### config.mk
export PLATFORM = asap7
export DESIGN_NAME = mem_access_unit_flat
export DESIGN_NICKNAME = d
export VERILOG_FILES = /design/src/rtl/mau_pkg.sv /design/src/rtl/mem_access_unit_if.sv /design/src/rtl/lowest_set_bit8.sv /design/src/rtl/mem_access_unit.sv /design/src/flat_wrapper.sv
export SDC_FILE = /design/constraint.sdc
export NUM_CORES = 1
export LEC_CHECK = 0
export BUFFER_PORTS_ARGS = -buffer_cell BUFx2_ASAP7_75t_R
export CELL_PAD_IN_SITES_DETAIL_PLACEMENT = 1
export CELL_PAD_IN_SITES_GLOBAL_PLACEMENT = 2
export CORE_ASPECT_RATIO = 0.6
export CORE_MARGIN = 1
export CORE_UTILIZATION = 33
export CORNER = BC
export CTS_BUF_LIST = BUFx16f_ASAP7_75t_R
export CTS_CLUSTER_SIZE = 10
export DETAILED_ROUTE_END_ITERATION = 8
export PLACE_DENSITY = 0.92
export SYNTH_ARGS = -nofsm -noshare
export SYNTH_HDL_FRONTEND = slang
export SYNTH_SLANG_ARGS = --single-unit
### constraint.sdc
# times in ps, capacitances in fF
create_clock -name clk -period 365 [get_ports clk]
set_input_delay 54.75 -clock clk [delete_from_list [all_inputs] [get_ports clk]]
set_output_delay 54.75 -clock clk [all_outputs]
set_load 1 [all_outputs]
### src/rtl/mau_pkg.sv
// Shared definitions for the memory access unit: widths, opcode encodings,
// FSM state type, word stride and small opcode decode helpers.
package mau_pkg;

    localparam int ADDR_W = 16;
    localparam int DATA_W = 16;
    localparam int NREG   = 8;

    localparam logic [1:0] OP_LW = 2'd0;
    localparam logic [1:0] OP_SW = 2'd1;
    localparam logic [1:0] OP_LM = 2'd2;
    localparam logic [1:0] OP_SM = 2'd3;

    // One 16-bit word spans two byte addresses.
    localparam logic [ADDR_W-1:0] WORD_STRIDE = 16'd2;

    typedef enum logic {
        IDLE = 1'b0,
        XFER = 1'b1
    } state_t;

    // Loads (LW/LM) read memory and write the register file.
    function automatic logic is_load_op(input logic [1:0] op);
        return (op == OP_LW) || (op == OP_LM);
    endfunction

    // Multi-register ops (LM/SM) take their register list from the mask.
    function automatic logic is_multi_op(input logic [1:0] op);
        return (op == OP_LM) || (op == OP_SM);
    endfunction

endpackage

### src/rtl/mem_access_unit_if.sv
// Bundle of pipeline request, register-file and data-memory signals of the
// memory access unit. "master" is the unit itself, "slave" is its environment
// (pipeline, register file and memory).
interface mem_access_unit_if;
    import mau_pkg::*;

    logic              req_valid;
    logic              req_ready;
    logic [1:0]        req_op;
    logic [ADDR_W-1:0] req_base;
    logic [NREG-1:0]   req_mask;
    logic [2:0]        req_rd;
    logic [DATA_W-1:0] req_wdata;

    logic [2:0]        rf_rd_idx;
    logic [DATA_W-1:0] rf_rd_data;
    logic              rf_wr_en;
    logic [2:0]        rf_wr_idx;
    logic [DATA_W-1:0] rf_wr_data;

    logic [ADDR_W-1:0] addr;
    logic [DATA_W-1:0] write_data;
    logic              MemRead;
    logic              MemWrite;
    logic [DATA_W-1:0] dm_data;

    logic              done;
    logic              misalign_err;

    modport master (
        input  req_valid, req_op, req_base, req_mask, req_rd, req_wdata,
        input  rf_rd_data, dm_data,
        output req_ready, rf_rd_idx, rf_wr_en, rf_wr_idx, rf_wr_data,
        output addr, write_data, MemRead, MemWrite, done, misalign_err
    );

    modport slave (
        output req_valid, req_op, req_base, req_mask, req_rd, req_wdata,
        output rf_rd_data, dm_data,
        input  req_ready, rf_rd_idx, rf_wr_en, rf_wr_idx, rf_wr_data,
        input  addr, write_data, MemRead, MemWrite, done, misalign_err
    );

endinterface

### src/rtl/lowest_set_bit8.sv
// Combinational priority encoder: index of the lowest set bit of an 8-bit
// mask, plus a flag that is high when exactly one bit is set.
module lowest_set_bit8 (
    input  logic [7:0] mask,
    output logic [2:0] idx,
    output logic       last
);

    // Scan from the top down so the lowest set bit wins; isolate one-hot masks.
    always_comb begin
        idx = 3'd0;
        for (int i = 7; i >= 0; i--) begin
            if (mask[i]) begin
                idx = 3'(i);
            end else begin
                idx = idx;
            end
        end
        last = (mask != 8'd0) && ((mask & (mask - 8'd1)) == 8'd0);
    end

endmodule

### src/rtl/mem_access_unit.sv
// MEM-stage load/store sequencer: LW/SW move one word, LM/SM walk an 8-bit
// register mask in ascending order, one 16-bit word per cycle.
// Optional build macro: LSU_ALIGN_CHECK_EN rejects odd base addresses with a
// done + misalign_err pulse instead of performing any transfer.
module mem_access_unit
    import mau_pkg::*;
(
    input  logic              clk,
    input  logic              rst,
    mem_access_unit_if.master bus
);

    state_t            state_r;
    logic [1:0]        op_r;
    logic [ADDR_W-1:0] addr_r;
    logic [NREG-1:0]   mask_r;
    logic [2:0]        rd_r;
    logic [DATA_W-1:0] wdata_r;
    logic              done_r;
    logic              misalign_r;

    logic [2:0]        cur_idx_s;
    logic              last_s;
    logic              misalign_s;

    logic [2:0]        rf_rd_idx_s;
    logic              rf_wr_en_s;
    logic [2:0]        rf_wr_idx_s;
    logic [DATA_W-1:0] rf_wr_data_s;
    logic [ADDR_W-1:0] addr_s;
    logic [DATA_W-1:0] write_data_s;
    logic              mem_read_s;
    logic              mem_write_s;

    lowest_set_bit8 u_lsb (
        .mask (mask_r),
        .idx  (cur_idx_s),
        .last (last_s)
    );

`ifdef LSU_ALIGN_CHECK_EN
    assign misalign_s = bus.req_base[0];
`else
    assign misalign_s = 1'b0;
`endif

    // Request acceptance, per-word sequencing and the done/error pulses.
    always_ff @(posedge clk or negedge rst) begin
        if (!rst) begin
            state_r    <= IDLE;
            op_r       <= OP_LW;
            addr_r     <= '0;
            mask_r     <= '0;
            rd_r       <= 3'd0;
            wdata_r    <= '0;
            done_r     <= 1'b0;
            misalign_r <= 1'b0;
        end else begin
            case (state_r)
                IDLE: begin
                    done_r     <= 1'b0;
                    misalign_r <= 1'b0;
                    if (bus.req_valid) begin
                        op_r    <= bus.req_op;
                        addr_r  <= bus.req_base;
                        rd_r    <= bus.req_rd;
                        wdata_r <= bus.req_wdata;
                        if (misalign_s) begin
                            done_r     <= 1'b1;
                            misalign_r <= 1'b1;
                        end else if (is_multi_op(bus.req_op)) begin
                            if (bus.req_mask == 8'd0) begin
                                done_r <= 1'b1;
                            end else begin
                                mask_r  <= bus.req_mask;
                                state_r <= XFER;
                            end
                        end else begin
                            // Single-word ops reuse the mask walker with one pseudo-bit.
                            mask_r  <= 8'h01;
                            state_r <= XFER;
                        end
                    end else begin
                        state_r <= IDLE;
                    end
                end
                XFER: begin
                    mask_r <= mask_r & (mask_r - 8'd1);
                    addr_r <= addr_r + WORD_STRIDE;
                    if (last_s) begin
                        state_r <= IDLE;
                        done_r  <= 1'b1;
                    end else begin
                        state_r <= XFER;
                        done_r  <= 1'b0;
                    end
                end
                default: begin
                    state_r <= IDLE;
                    done_r  <= 1'b0;
                end
            endcase
        end
    end

    // Memory and register-file strobes for the word currently being moved.
    always_comb begin
        rf_rd_idx_s  = 3'd0;
        rf_wr_en_s   = 1'b0;
        rf_wr_idx_s  = 3'd0;
        rf_wr_data_s = '0;
        addr_s       = '0;
        write_data_s = '0;
        mem_read_s   = 1'b0;
        mem_write_s  = 1'b0;
        if (state_r == XFER) begin
            addr_s      = addr_r;
            rf_rd_idx_s = cur_idx_s;
            if (is_load_op(op_r)) begin
                mem_read_s   = 1'b1;
                rf_wr_en_s   = 1'b1;
                rf_wr_data_s = bus.dm_data;
                rf_wr_idx_s  = (op_r == OP_LW) ? rd_r : cur_idx_s;
            end else begin
                mem_write_s  = 1'b1;
                write_data_s = (op_r == OP_SW) ? wdata_r : bus.rf_rd_data;
            end
        end else begin
            addr_s = '0;
        end
    end

    assign bus.req_ready    = (state_r == IDLE);
    assign bus.done         = done_r;
    assign bus.misalign_err = misalign_r;
    assign bus.rf_rd_idx    = rf_rd_idx_s;
    assign bus.rf_wr_en     = rf_wr_en_s;
    assign bus.rf_wr_idx    = rf_wr_idx_s;
    assign bus.rf_wr_data   = rf_wr_data_s;
    assign bus.addr         = addr_s;
    assign bus.write_data   = write_data_s;
    assign bus.MemRead      = mem_read_s;
    assign bus.MemWrite     = mem_write_s;

endmodule

### src/flat_wrapper.sv
// flat-port wrapper written by rule: the top's interface ports become plain ports
module mem_access_unit_flat import mau_pkg::*;
  (clk, rst, bus_req_valid, bus_req_op, bus_req_base, bus_req_mask, bus_req_rd, bus_req_wdata, bus_rf_rd_data, bus_dm_data, bus_req_ready, bus_rf_rd_idx, bus_rf_wr_en, bus_rf_wr_idx, bus_rf_wr_data, bus_addr, bus_write_data, bus_MemRead, bus_MemWrite, bus_done, bus_misalign_err);
  mem_access_unit_if bus_i ();
  input  logic clk;
  input  logic rst;
  input wire logic [$bits(bus_i.req_valid)-1:0] bus_req_valid;
  input wire logic [$bits(bus_i.req_op)-1:0] bus_req_op;
  input wire logic [$bits(bus_i.req_base)-1:0] bus_req_base;
  input wire logic [$bits(bus_i.req_mask)-1:0] bus_req_mask;
  input wire logic [$bits(bus_i.req_rd)-1:0] bus_req_rd;
  input wire logic [$bits(bus_i.req_wdata)-1:0] bus_req_wdata;
  input wire logic [$bits(bus_i.rf_rd_data)-1:0] bus_rf_rd_data;
  input wire logic [$bits(bus_i.dm_data)-1:0] bus_dm_data;
  output wire logic [$bits(bus_i.req_ready)-1:0] bus_req_ready;
  output wire logic [$bits(bus_i.rf_rd_idx)-1:0] bus_rf_rd_idx;
  output wire logic [$bits(bus_i.rf_wr_en)-1:0] bus_rf_wr_en;
  output wire logic [$bits(bus_i.rf_wr_idx)-1:0] bus_rf_wr_idx;
  output wire logic [$bits(bus_i.rf_wr_data)-1:0] bus_rf_wr_data;
  output wire logic [$bits(bus_i.addr)-1:0] bus_addr;
  output wire logic [$bits(bus_i.write_data)-1:0] bus_write_data;
  output wire logic [$bits(bus_i.MemRead)-1:0] bus_MemRead;
  output wire logic [$bits(bus_i.MemWrite)-1:0] bus_MemWrite;
  output wire logic [$bits(bus_i.done)-1:0] bus_done;
  output wire logic [$bits(bus_i.misalign_err)-1:0] bus_misalign_err;
  assign bus_i.req_valid = bus_req_valid;
  assign bus_i.req_op = bus_req_op;
  assign bus_i.req_base = bus_req_base;
  assign bus_i.req_mask = bus_req_mask;
  assign bus_i.req_rd = bus_req_rd;
  assign bus_i.req_wdata = bus_req_wdata;
  assign bus_i.rf_rd_data = bus_rf_rd_data;
  assign bus_i.dm_data = bus_dm_data;
  assign bus_req_ready = bus_i.req_ready;
  assign bus_rf_rd_idx = bus_i.rf_rd_idx;
  assign bus_rf_wr_en = bus_i.rf_wr_en;
  assign bus_rf_wr_idx = bus_i.rf_wr_idx;
  assign bus_rf_wr_data = bus_i.rf_wr_data;
  assign bus_addr = bus_i.addr;
  assign bus_write_data = bus_i.write_data;
  assign bus_MemRead = bus_i.MemRead;
  assign bus_MemWrite = bus_i.MemWrite;
  assign bus_done = bus_i.done;
  assign bus_misalign_err = bus_i.misalign_err;
  mem_access_unit u_core (.clk(clk), .rst(rst), .bus(bus_i));
endmodule
==> results of run 1 <==
area by class of cell:
class	count	area (um2)	area share [%]
clock buffers	5	1.60	2.69
multi-input cells	253	24.1	40.4
well taps	66	1.92	3.22
inverters	35	1.53	2.56
repair buffers	142	10.4	17.4
flip-flops and latches	47	17.8	29.8
tie cells	48	2.10	3.52
clock inverters	3	0.190	0.317
worst max-delay path: cells and delay by family, from the launching register on:
family                 cells  cell delay (ps)
buffers and inverters      1               15
AOI/OAI and AO/OA          1               49
DFF                        1               87
and+or+nand+nor            1               61
final timing paths:
kind	from	endpoint	slack [ps]	cells past startpoint
hold / removal	bus_req_base[2]	u_core.addr_r[2]	34	3
max in group asynchronous	rst	u_core.wdata_r[3]	273	1
setup / recovery	u_core.op_r[0]	bus_write_data[1]	59	3
hold reg to reg	u_core.addr_r[5]	u_core.addr_r[5]	44	1
setup reg to reg	u_core.state_r	u_core.addr_r[7]	125	6
min in group asynchronous	rst	u_core.addr_r[15]	47	1
per-layer routing:
metal	share of wire (%)	routed length, um	GRT usage (%)
M3	40	524	13.3
M5	4.5	59	2.20
M2	44	568	20.3
M6	0.39	5	0
M7	0	0	0
M4	11	139	3.48
per-stage QoR:
step,instance area [um2],cells
floorplan,47.9,413
global placement,57.9,591
detailed placement,57.9,591
CTS,59.7,599
global route,59.7,599
finish,59.7,599
state kept, by name (all words and copies together) (netlist names):
| name | flops |
|---|---|
| u_core.bus.done | 1 |
| u_core.rd_r | 3 |
| u_core.state_r | 1 |
| u_core.wdata_r | 16 |
| u_core.addr_r | 16 |
| u_core.mask_r | 8 |
| u_core.op_r | 2 |
where the power goes:
part           switching [mW]  internal (mW)  leakage [nW]
clock                  0.0789          0.128          1.74
sequential              0.107          0.320          5.39
combinational           0.403          0.425          23.6
cells by family (layout without fill, tap and decap cells):
family / Yosys count / in the layout / share of synthesized area (%)
flops: 47 / 47 / 38.9
fa+ha+maj: 1 / 1 / 0.286
simple gates: 146 / 146 / 28.5
compound gates: 106 / 106 / 23.8
buf+inv: 65 / 185 / 8.30
other cells: 2 / 48 / 0.191
cells in the mapped netlist:
master,instances
AND2x2,33
AND3x1,41
AND3x2,1
AND4x1,2
AO21x1,59
AO21x2,1
AO221x1,2
AO22x1,5
AO32x1,4
AOI211x1,1
AOI21x1,8
AOI221x1,1
AOI22x1,1
BUFx2,28
BUFx3,1
BUFx6f,1
DFFASRHQNx1,47
INVx1,35
MAJx2,1
NAND2x1,13
NAND3x1,1
NOR2x1,31
OA211x2,7
OA21x2,7
OAI21x1,7
OAI22x1,3
OR2x2,2
OR3x1,12
OR3x2,1
OR4x1,6
OR5x1,3
TIEHIx1,1
TIELOx1,1
cells in the final DEF (no fill, tap or decap), types with 12 or more instances in the layout:
master       instances
DFFASRHQNx1         47
NAND2x1             13
NOR2x1              31
INVx1               36
AND3x1              41
AO21x1              59
TIEHIx1             47
AND2x2              33
BUFx2              138
OR3x1               12
==> metrics.txt, run 1 <==
Tot Pwr 1.46 mW; fmax 3260 MHz; clock transition at the registers of the reported paths 10 ps; CTS buffer count 5; Tcrit/Tclk final 83.9%; outcome completed; RSZ-0062 raised after global routing false; Slew Viols, Final 0; DRT Wirelength 1.30 mm; Setup TNS Final 0 ps; Max Root-Sink Buffers 2; Hold Vio Cnt, Final 0; first-pass GRT wire length 1.97 mm; Synth top area share 38.9%; Hold WS 34.4 ps; Ys Warns 1; GR Overflow Total 0; Initial Util 33.9%; Synth cell types 33; Final HPWL DP 977 um; drt first pass iters 3; Hold WC Path Type in -> reg; leakage power figure 30.8 nW; CTS root buf BUFx16f; Req. time, crit path 310 ps; CTS tree done; Core ar. 135 um2; slew margin rel. 44.1%; Util after Layout 44.2%; critical path, cell by cell NOR2x1 -> OA211x2 -> BUFx2; Synth area leaders DFFASRHQNx1 (39%), AO21x1 (11%), AND3x1 (7.8%); worst slew pin tran 179 ps; Ports 140; pre-CTS WS 95.0 ps; type of origin of the critical path register; WP data arrival 252 ps; worst-path maximum fanout 20; Max Clock Skew 1.73 ps; total track usage 7.97%; maximum VDD drop 5.67 mV; Gate Count Post-Synth 367; Synth Area per Inst 0.125 um2; vias per cell 6.95; vias in the first global route 3877; WL/cell 2.17 um; RD Place Congestion 0.577; crit path capture type output pin; CP max stage cell DFFASRHQNx1; Seq/Total Area, Yosys 38.9%; Cell Area, Synth 45.8 um2; via count 4164; DIE WIDTH 17.2 um; critical path class reg -> out; Starting DRT DRC Count 97; Tmin final 306 ps; number of max-cap violations 0; cts hold-fix bufs 0; antenna-violating nets left 0; post-CTS setup buffers 0; layout cell share with drive strength beyond 1 37.9%; final setup vio count 0; post-synth top area cell DFFASRHQNx1; die area 192 um2; Worst-Skew Late Latency 32 ps; worst setup slack after layout 58.6 ps; Yosys reg bits 47; # fillers 953; die height 11.1 um; CTS Sinks 47; largest net degree at the start of global routing 57; nets 612; antenna diode count 0; Pwr Density 24500 nW/um2; CP peak stage delay 87 ps; PortBufs 138; Cell Rows 33; Area growth, synth to finish 30.2%; DRC 0; # resized after CTS 0; htree depth 2
Note: power is estimated with default switching activity, not from simulation.
==> run 2, diff against run 1 <==
--- a/config.mk
+++ b/config.mk
@@ -10,12 +10,12 @@
 export CELL_PAD_IN_SITES_GLOBAL_PLACEMENT = 2
 export CORE_ASPECT_RATIO = 0.6
 export CORE_MARGIN = 1
-export CORE_UTILIZATION = 33
+export CORE_UTILIZATION = 27
 export CORNER = BC
 export CTS_BUF_LIST = BUFx16f_ASAP7_75t_R
 export CTS_CLUSTER_SIZE = 10
 export DETAILED_ROUTE_END_ITERATION = 8
-export PLACE_DENSITY = 0.92
+export PLACE_DENSITY = 0.81
 export SYNTH_ARGS = -nofsm -noshare
 export SYNTH_HDL_FRONTEND = slang
 export SYNTH_SLANG_ARGS = --single-unit
==> constraint.sdc (replaced) <==
# times in ps, capacitances in fF
create_clock -name clk -period 260 [get_ports clk]
set_input_delay 39 -clock clk [delete_from_list [all_inputs] [get_ports clk]]
set_output_delay 39 -clock clk [all_outputs]
set_load 1 [all_outputs]
==> metrics.txt, run 2 (synthesis results as in run 1) <==
total track usage 7.03% (-0.94 points); sum of routed wire segments on M2 605 um (+6.5%); maximum VDD drop 9.24 mV (+63%); top layer reached by signal wires M5; Pwr Density 34300 nW/um2 (+40%); worst-path maximum fanout 7 (-65%); drt first pass iters 3 (unchanged); via count 4144 (-0.48%); CTS tree done; Initial Util 27.3% (-6.6 points); Worst-Skew Late Latency 33 ps (about the same); final setup vio count 0 (unchanged); WL/cell 2.20 um (+1.7%); largest net degree at the start of global routing 58 (+1.8%); Setup TNS Final 0 ps (unchanged); Slew Viols, Final 0 (unchanged); Top Registers u_core.addr_r: 16 flops, u_core.wdata_r: 16 flops, u_core.mask_r: 8 flops; CP max stage cell DFFASRHQNx1; Max Root-Sink Buffers 2 (unchanged); clock transition at the registers of the reported paths 11 ps (about the same); Tcrit/Tclk final 96.5%; post-CTS setup buffers 0 (unchanged); outcome completed; number of max-cap violations 0 (unchanged); CTS root buf BUFx16f; Max Clock Skew 2.03 ps (+0.304 ps); nets 615 (+0.49%); layout cell share with drive strength beyond 1 38.8% (+0.91 points); htree depth 2 (unchanged); Hold WS 19.3 ps (-15.1 ps); most frequent cells in the layout BUFx2 (138), AO21x1 (59), DFFASRHQNx1 (47), TIEHIx1 (47), AND3x1 (41); Final HPWL DP 1.02 mm (+4.8%); Hold Vio Cnt, Final 0 (unchanged); Req. time, crit path 221 ps (-89 ps); critical path class reg -> out; first-pass GRT wire length 2.06 mm (+4.4%); RD Place Congestion 0.552 (-4.4%); die height 12.1 um (+8.7%); Hold WC Path Type in -> reg; CP peak stage delay 55 ps (-32 ps); vias in the first global route 3969 (+2.4%); DRC 0 (unchanged); PortBufs 138 (unchanged); die area 228 um2 (+19%); fmax 3990 MHz; WL M3 553 um (+5.5%); Area growth, synth to finish 32.6%; antenna-violating nets left 0 (unchanged); Routed M4 length 125 um (-10%); Tmin final 251 ps; RSZ-0062 raised after global routing false; slew margin rel. 47.5% (+3.3 points); most used cell, CP INVx1; leakage power figure 31.5 nW (+2.3%); critical path, cell by cell AND4x2 -> INVx1 -> AO21x1 -> AO221x1 -> INVx1 -> BUFx2; Starting DRT DRC Count 91 (-6.2%); Cell Rows 37 (+12%); DRT Wirelength 1.34 mm (+3.5%); CTS buffer count 5 (unchanged); Ports 140 (unchanged); # fillers 1060 (+11%); antenna diode count 0 (unchanged); CTS Sinks 47 (unchanged); type of origin of the critical path register; DIE WIDTH 18.8 um (+9.3%); Core ar. 168 um2 (+24%); WP data arrival 212 ps (-40 ps); Util after Layout 36.2% (-7.9 points); GR Overflow Total 0 (unchanged); vias per cell 6.79 (-2.3%); crit path capture type output pin; worst slew pin tran 168 ps (-10.7 ps); commonest non-fill, non-tap cell in the layout BUFx2
run 2: layout make-up:
class                   count  area (um2)  share of cell area [%]
multi-input cells         253        24.2                    39.8
flip-flops and latches     47        17.8                    29.3
repair buffers            145        10.9                    17.9
well taps                  74        2.16                    3.55
tie cells                  48        2.10                    3.45
clock buffers               5        1.60                    2.64
inverters                  35        1.53                    2.52
clock inverters             3       0.481                   0.792
run 2: worst paths after layout:
path | start | to | slack [ps] | cells after the start
worst max-delay path | u_core.mask_r[3] | bus_rf_wr_idx[2] | 9 | 6
worst min-delay path | bus_req_base[2] | u_core.addr_r[2] | 19 | 3
worst max register to register | u_core.state_r | u_core.addr_r[5] | 30 | 5
worst min register to register | u_core.addr_r[5] | u_core.addr_r[5] | 44 | 1
max in group asynchronous | rst | u_core.wdata_r[7] | 188 | 1
min in group asynchronous | rst | u_core.mask_r[7] | 34 | 1
run 2: repair_timing:
item | 4_1_cts | 5_1_grt
setup endpoints to repair | 0 | 13
resized for setup | 0 | 3
hold buffers | 0 | 0
run 2: critical path: cells and delay by family, from the launching register on:
| kind | cells | cell delay, ps |
|---|---|---|
| flops | 1 | 55 |
| compound gates | 2 | 43 |
| simple gates | 1 | 42 |
| buf+inv | 3 | 36 |
run 2: per-stage QoR:
stage / cells / worst slack (ps) / total power, mW / instance area, um2
CTS: 610 / 2.70 / 2.10 / 60.7
detailed placement: 602 / 40.3 / 1.79 / 58.6
global placement: 602 / 42.2 / 1.78 / 58.6
floorplan: 413 / 59.6 / 1.50 / 47.9
global route: 610 / 1.14 / 2.17 / 60.8
finish: 610 / 9.12 / 2.08 / 60.8
run 2: where the power goes:
part / switching, mW / internal [mW] / total, mW / leakage [nW]
clock: 0.123 / 0.183 / 0.307 / 1.84
combinational: 0.586 / 0.609 / 1.20 / 24.2
sequential: 0.134 / 0.449 / 0.583 / 5.39
run 2: layer usage:
metal | vias to the layer above | GRT usage (%)
M4 | 79 | 3.26
M6 | 0 | 0
M3 | 243 | 12.0
M2 | 2282 | 17.6
M1 | 1540 | -
M5 | 0 | 1.89
M7 | - | 0
==> run 3, diff against run 2 <==
--- a/config.mk
+++ b/config.mk
@@ -12,10 +12,10 @@
 export CORE_MARGIN = 1
 export CORE_UTILIZATION = 27
 export CORNER = BC
-export CTS_BUF_LIST = BUFx16f_ASAP7_75t_R
 export CTS_CLUSTER_SIZE = 10
 export DETAILED_ROUTE_END_ITERATION = 8
 export PLACE_DENSITY = 0.81
+export SETUP_SLACK_MARGIN = 15.0
 export SYNTH_ARGS = -nofsm -noshare
 export SYNTH_HDL_FRONTEND = slang
 export SYNTH_SLANG_ARGS = --single-unit
==> metrics.txt, run 3 (synthesis results as in run 1) <==
dpl cell area 58.6 um2 (unchanged); Pwr Density 32800 nW/um2 (-4.3%); CTS buffer count 5 (unchanged); Final HPWL DP 1.02 mm (unchanged); Max Clock Skew 3.80 ps (+1.76 ps); cts hold-fix bufs 0 (unchanged); commonest non-fill, non-tap cell in the layout BUFx2; P_int 1.16 mW (-6.8%); Setup TNS Final 0 ps (unchanged); # fillers 1066 (+0.57%); r2r startpoint u_core.state_r; slew margin rel. 46.6% (-0.89 points); Tcrit/Tclk final 92.6% (-3.9 points); reg2reg end u_core.mask_r[2]; final setup vio count 0 (unchanged); critical path class reg -> out; sum of routed wire segments on M2 633 um (+4.6%); RD Place Congestion 0.552 (unchanged); die area 228 um2 (unchanged); largest net degree at the start of global routing 48 (-17%); worst hold start bus_req_base[2]; clock transition at the registers of the reported paths 24 ps (+13 ps); clock share of power 8.1% (-6.6 points); Sequential Power Share 28.3% (+0.3 points); Net Sw Frac 42.2% (+1.7 points); Max Root-Sink Buffers 2 (unchanged); type of origin of the critical path register; CP max stage cell DFFASRHQNx1; Slew Viols, Final 0 (unchanged); worst-path maximum fanout 3 (-4); WP data arrival 202 ps (-10 ps); DIE WIDTH 18.8 um (unchanged); Top Registers u_core.addr_r: 16 flops, u_core.wdata_r: 16 flops, u_core.mask_r: 8 flops; antenna-violating nets left 0 (unchanged); Hold Path Depth 3 (unchanged); design area 60.9 um2 (+0.26%); CP peak stage delay 48 ps (-7 ps); number of max-cap violations 0 (unchanged); CTS Sinks 47 (unchanged); outcome completed; PortBufs 138 (unchanged); Req. time, crit path 221 ps (about the same); Hold WS 3.54 ps (-15.8 ps); R2R setup slack 41 ps (+11 ps); Cell Rows 37 (unchanged); NetSw 0.844 mW (about the same); nets 628 (+2.1%); RSZ-0062 raised after global routing true; maximum VDD drop 4.81 mV (-48%); critical path, cell by cell AND4x2 -> INVx1 -> AO21x1 -> AO221x1 -> INVx1 -> BUFx2; die height 12.1 um (unchanged); htree depth 2 (unchanged); WL M3 569 um (+2.9%); Routed M4 length 134 um (+7.2%); Core ar. 168 um2 (unchanged); drt first pass iters 4 (+1); R2R cell count 7 (+2); Min-Delay Endpoint u_core.addr_r[2]; CTS root buf BUFx4; total track usage 7.31% (+0.28 points); Starting DRT DRC Count 91 (unchanged); leakage power figure 31.6 nW (+0.34%); DRT Wirelength 1.40 mm (+3.9%); first-pass GRT wire length 2.12 mm (+3.0%); via count 4205 (+1.5%); GR Overflow Total 0 (unchanged); layout cell share with drive strength beyond 1 40.3% (+1.4 points); most frequent cells in the layout BUFx2 (138), AO21x1 (59), DFFASRHQNx1 (47), TIEHIx1 (47), AND3x1 (41); Area growth, synth to finish 32.9%; Post-Layout Cell Count 623 (+2.1%); Tmin final 241 ps (-10.2 ps); vias per cell 6.75 (-0.65%); vias in the first global route 4005 (+0.91%); most used cell, CP INVx1; multi-input combinational cell area 24.1 um2 (-0.24%); Hold WC Path Type in -> reg; WL/cell 2.24 um (+1.8%); placed cell count 602 (unchanged); CTS tree done; crit path capture type output pin; DRC 0 (unchanged); Hold Vio Cnt, Final 0 (unchanged); fmax 4150 MHz (+4.2%); worst slew pin tran 171 ps (+2.84 ps); FF/Latch Area 17.8 um2 (unchanged); Comb power frac 63.6% (+6.3 points); Ports 140 (unchanged); Worst-Skew Late Latency 46 ps (+13 ps); antenna diode count 0 (unchanged); Initial Util 27.3% (unchanged)
==> run 3: critical path: cells and delay by family (launching register included) <==
| kind | cells | cell delay, ps |
|---|---|---|
| DFF | 1 | 48 |
| buffers and inverters | 3 | 33 |
| AOI/OAI and AO/OA | 2 | 43 |
| and+or+nand+nor | 1 | 31 |
==> run 3: per-layer routing <==
| metal | vias up | part of all wire (%) | track usage (%) |
|---|---|---|---|
| M6 | 0 | 0 | 0 |
| M2 | 2307 | 45 | 18.7 |
| M1 | 1566 | - | - |
| M7 | - | 0 | 0 |
| M4 | 77 | 9.6 | 3.05 |
| M3 | 255 | 41 | 12.3 |
| M5 | 0 | 4.2 | 2.06 |
==> run 3: cell type report <==
| class | count | area share [%] |
|---|---|---|
| multi-input cells | 253 | 39.6 |
| well taps | 74 | 3.54 |
| tie cells | 48 | 3.45 |
| clock inverters | 3 | 0.790 |
| repair buffers | 158 | 20.0 |
| flip-flops and latches | 47 | 29.2 |
| inverters | 35 | 2.56 |
| clock buffers | 5 | 0.838 |
==> run 3: power groups by stage <==
stage                     Clock, mW  Combinational [mW]  Sequential [mW]
after floorplan                   0               0.950            0.551
after global placement            0                1.19            0.585
after detailed placement          0                1.20            0.588
after CTS                     0.164                1.25            0.575
after global routing          0.172                1.34            0.577
final                         0.162                1.27            0.567
==> run 3: how the worst max path moves through the flow <==
| stage | slack, ps | from | to |
|---|---|---|---|
| after CTS | 9 | u_core.mask_r[3] | bus_rf_wr_idx[2] |
| after global placement | 42 | u_core.mask_r[1] | bus_rf_wr_idx[2] |
| after detailed placement | 40 | u_core.mask_r[1] | bus_rf_wr_idx[2] |
| after global routing | 13 | u_core.mask_r[0] | bus_rf_wr_idx[2] |
| final | 19 | u_core.mask_r[0] | bus_rf_wr_idx[2] |
| after floorplan | 60 | u_core.mask_r[0] | bus_rf_wr_idx[2] |
==> run 3: timing repair <==
item | CTS | global route
setup buffers | 5 | 6
pin swaps | 0 | 1
setup endpoints to repair | 20 | 15
cloned | 2 | 0
resized for setup | 6 | 0
==> run 3: metrics by stage <==
step / util, % / setup slack (ps) / power, mW
finish: 36.3 / 19.3 / 2.00
global placement: 34.9 / 42.2 / 1.78
global route: 36.3 / 13.4 / 2.09
CTS: 36.0 / 8.86 / 1.99
floorplan: - / 59.6 / 1.50
detailed placement: 34.9 / 40.3 / 1.79
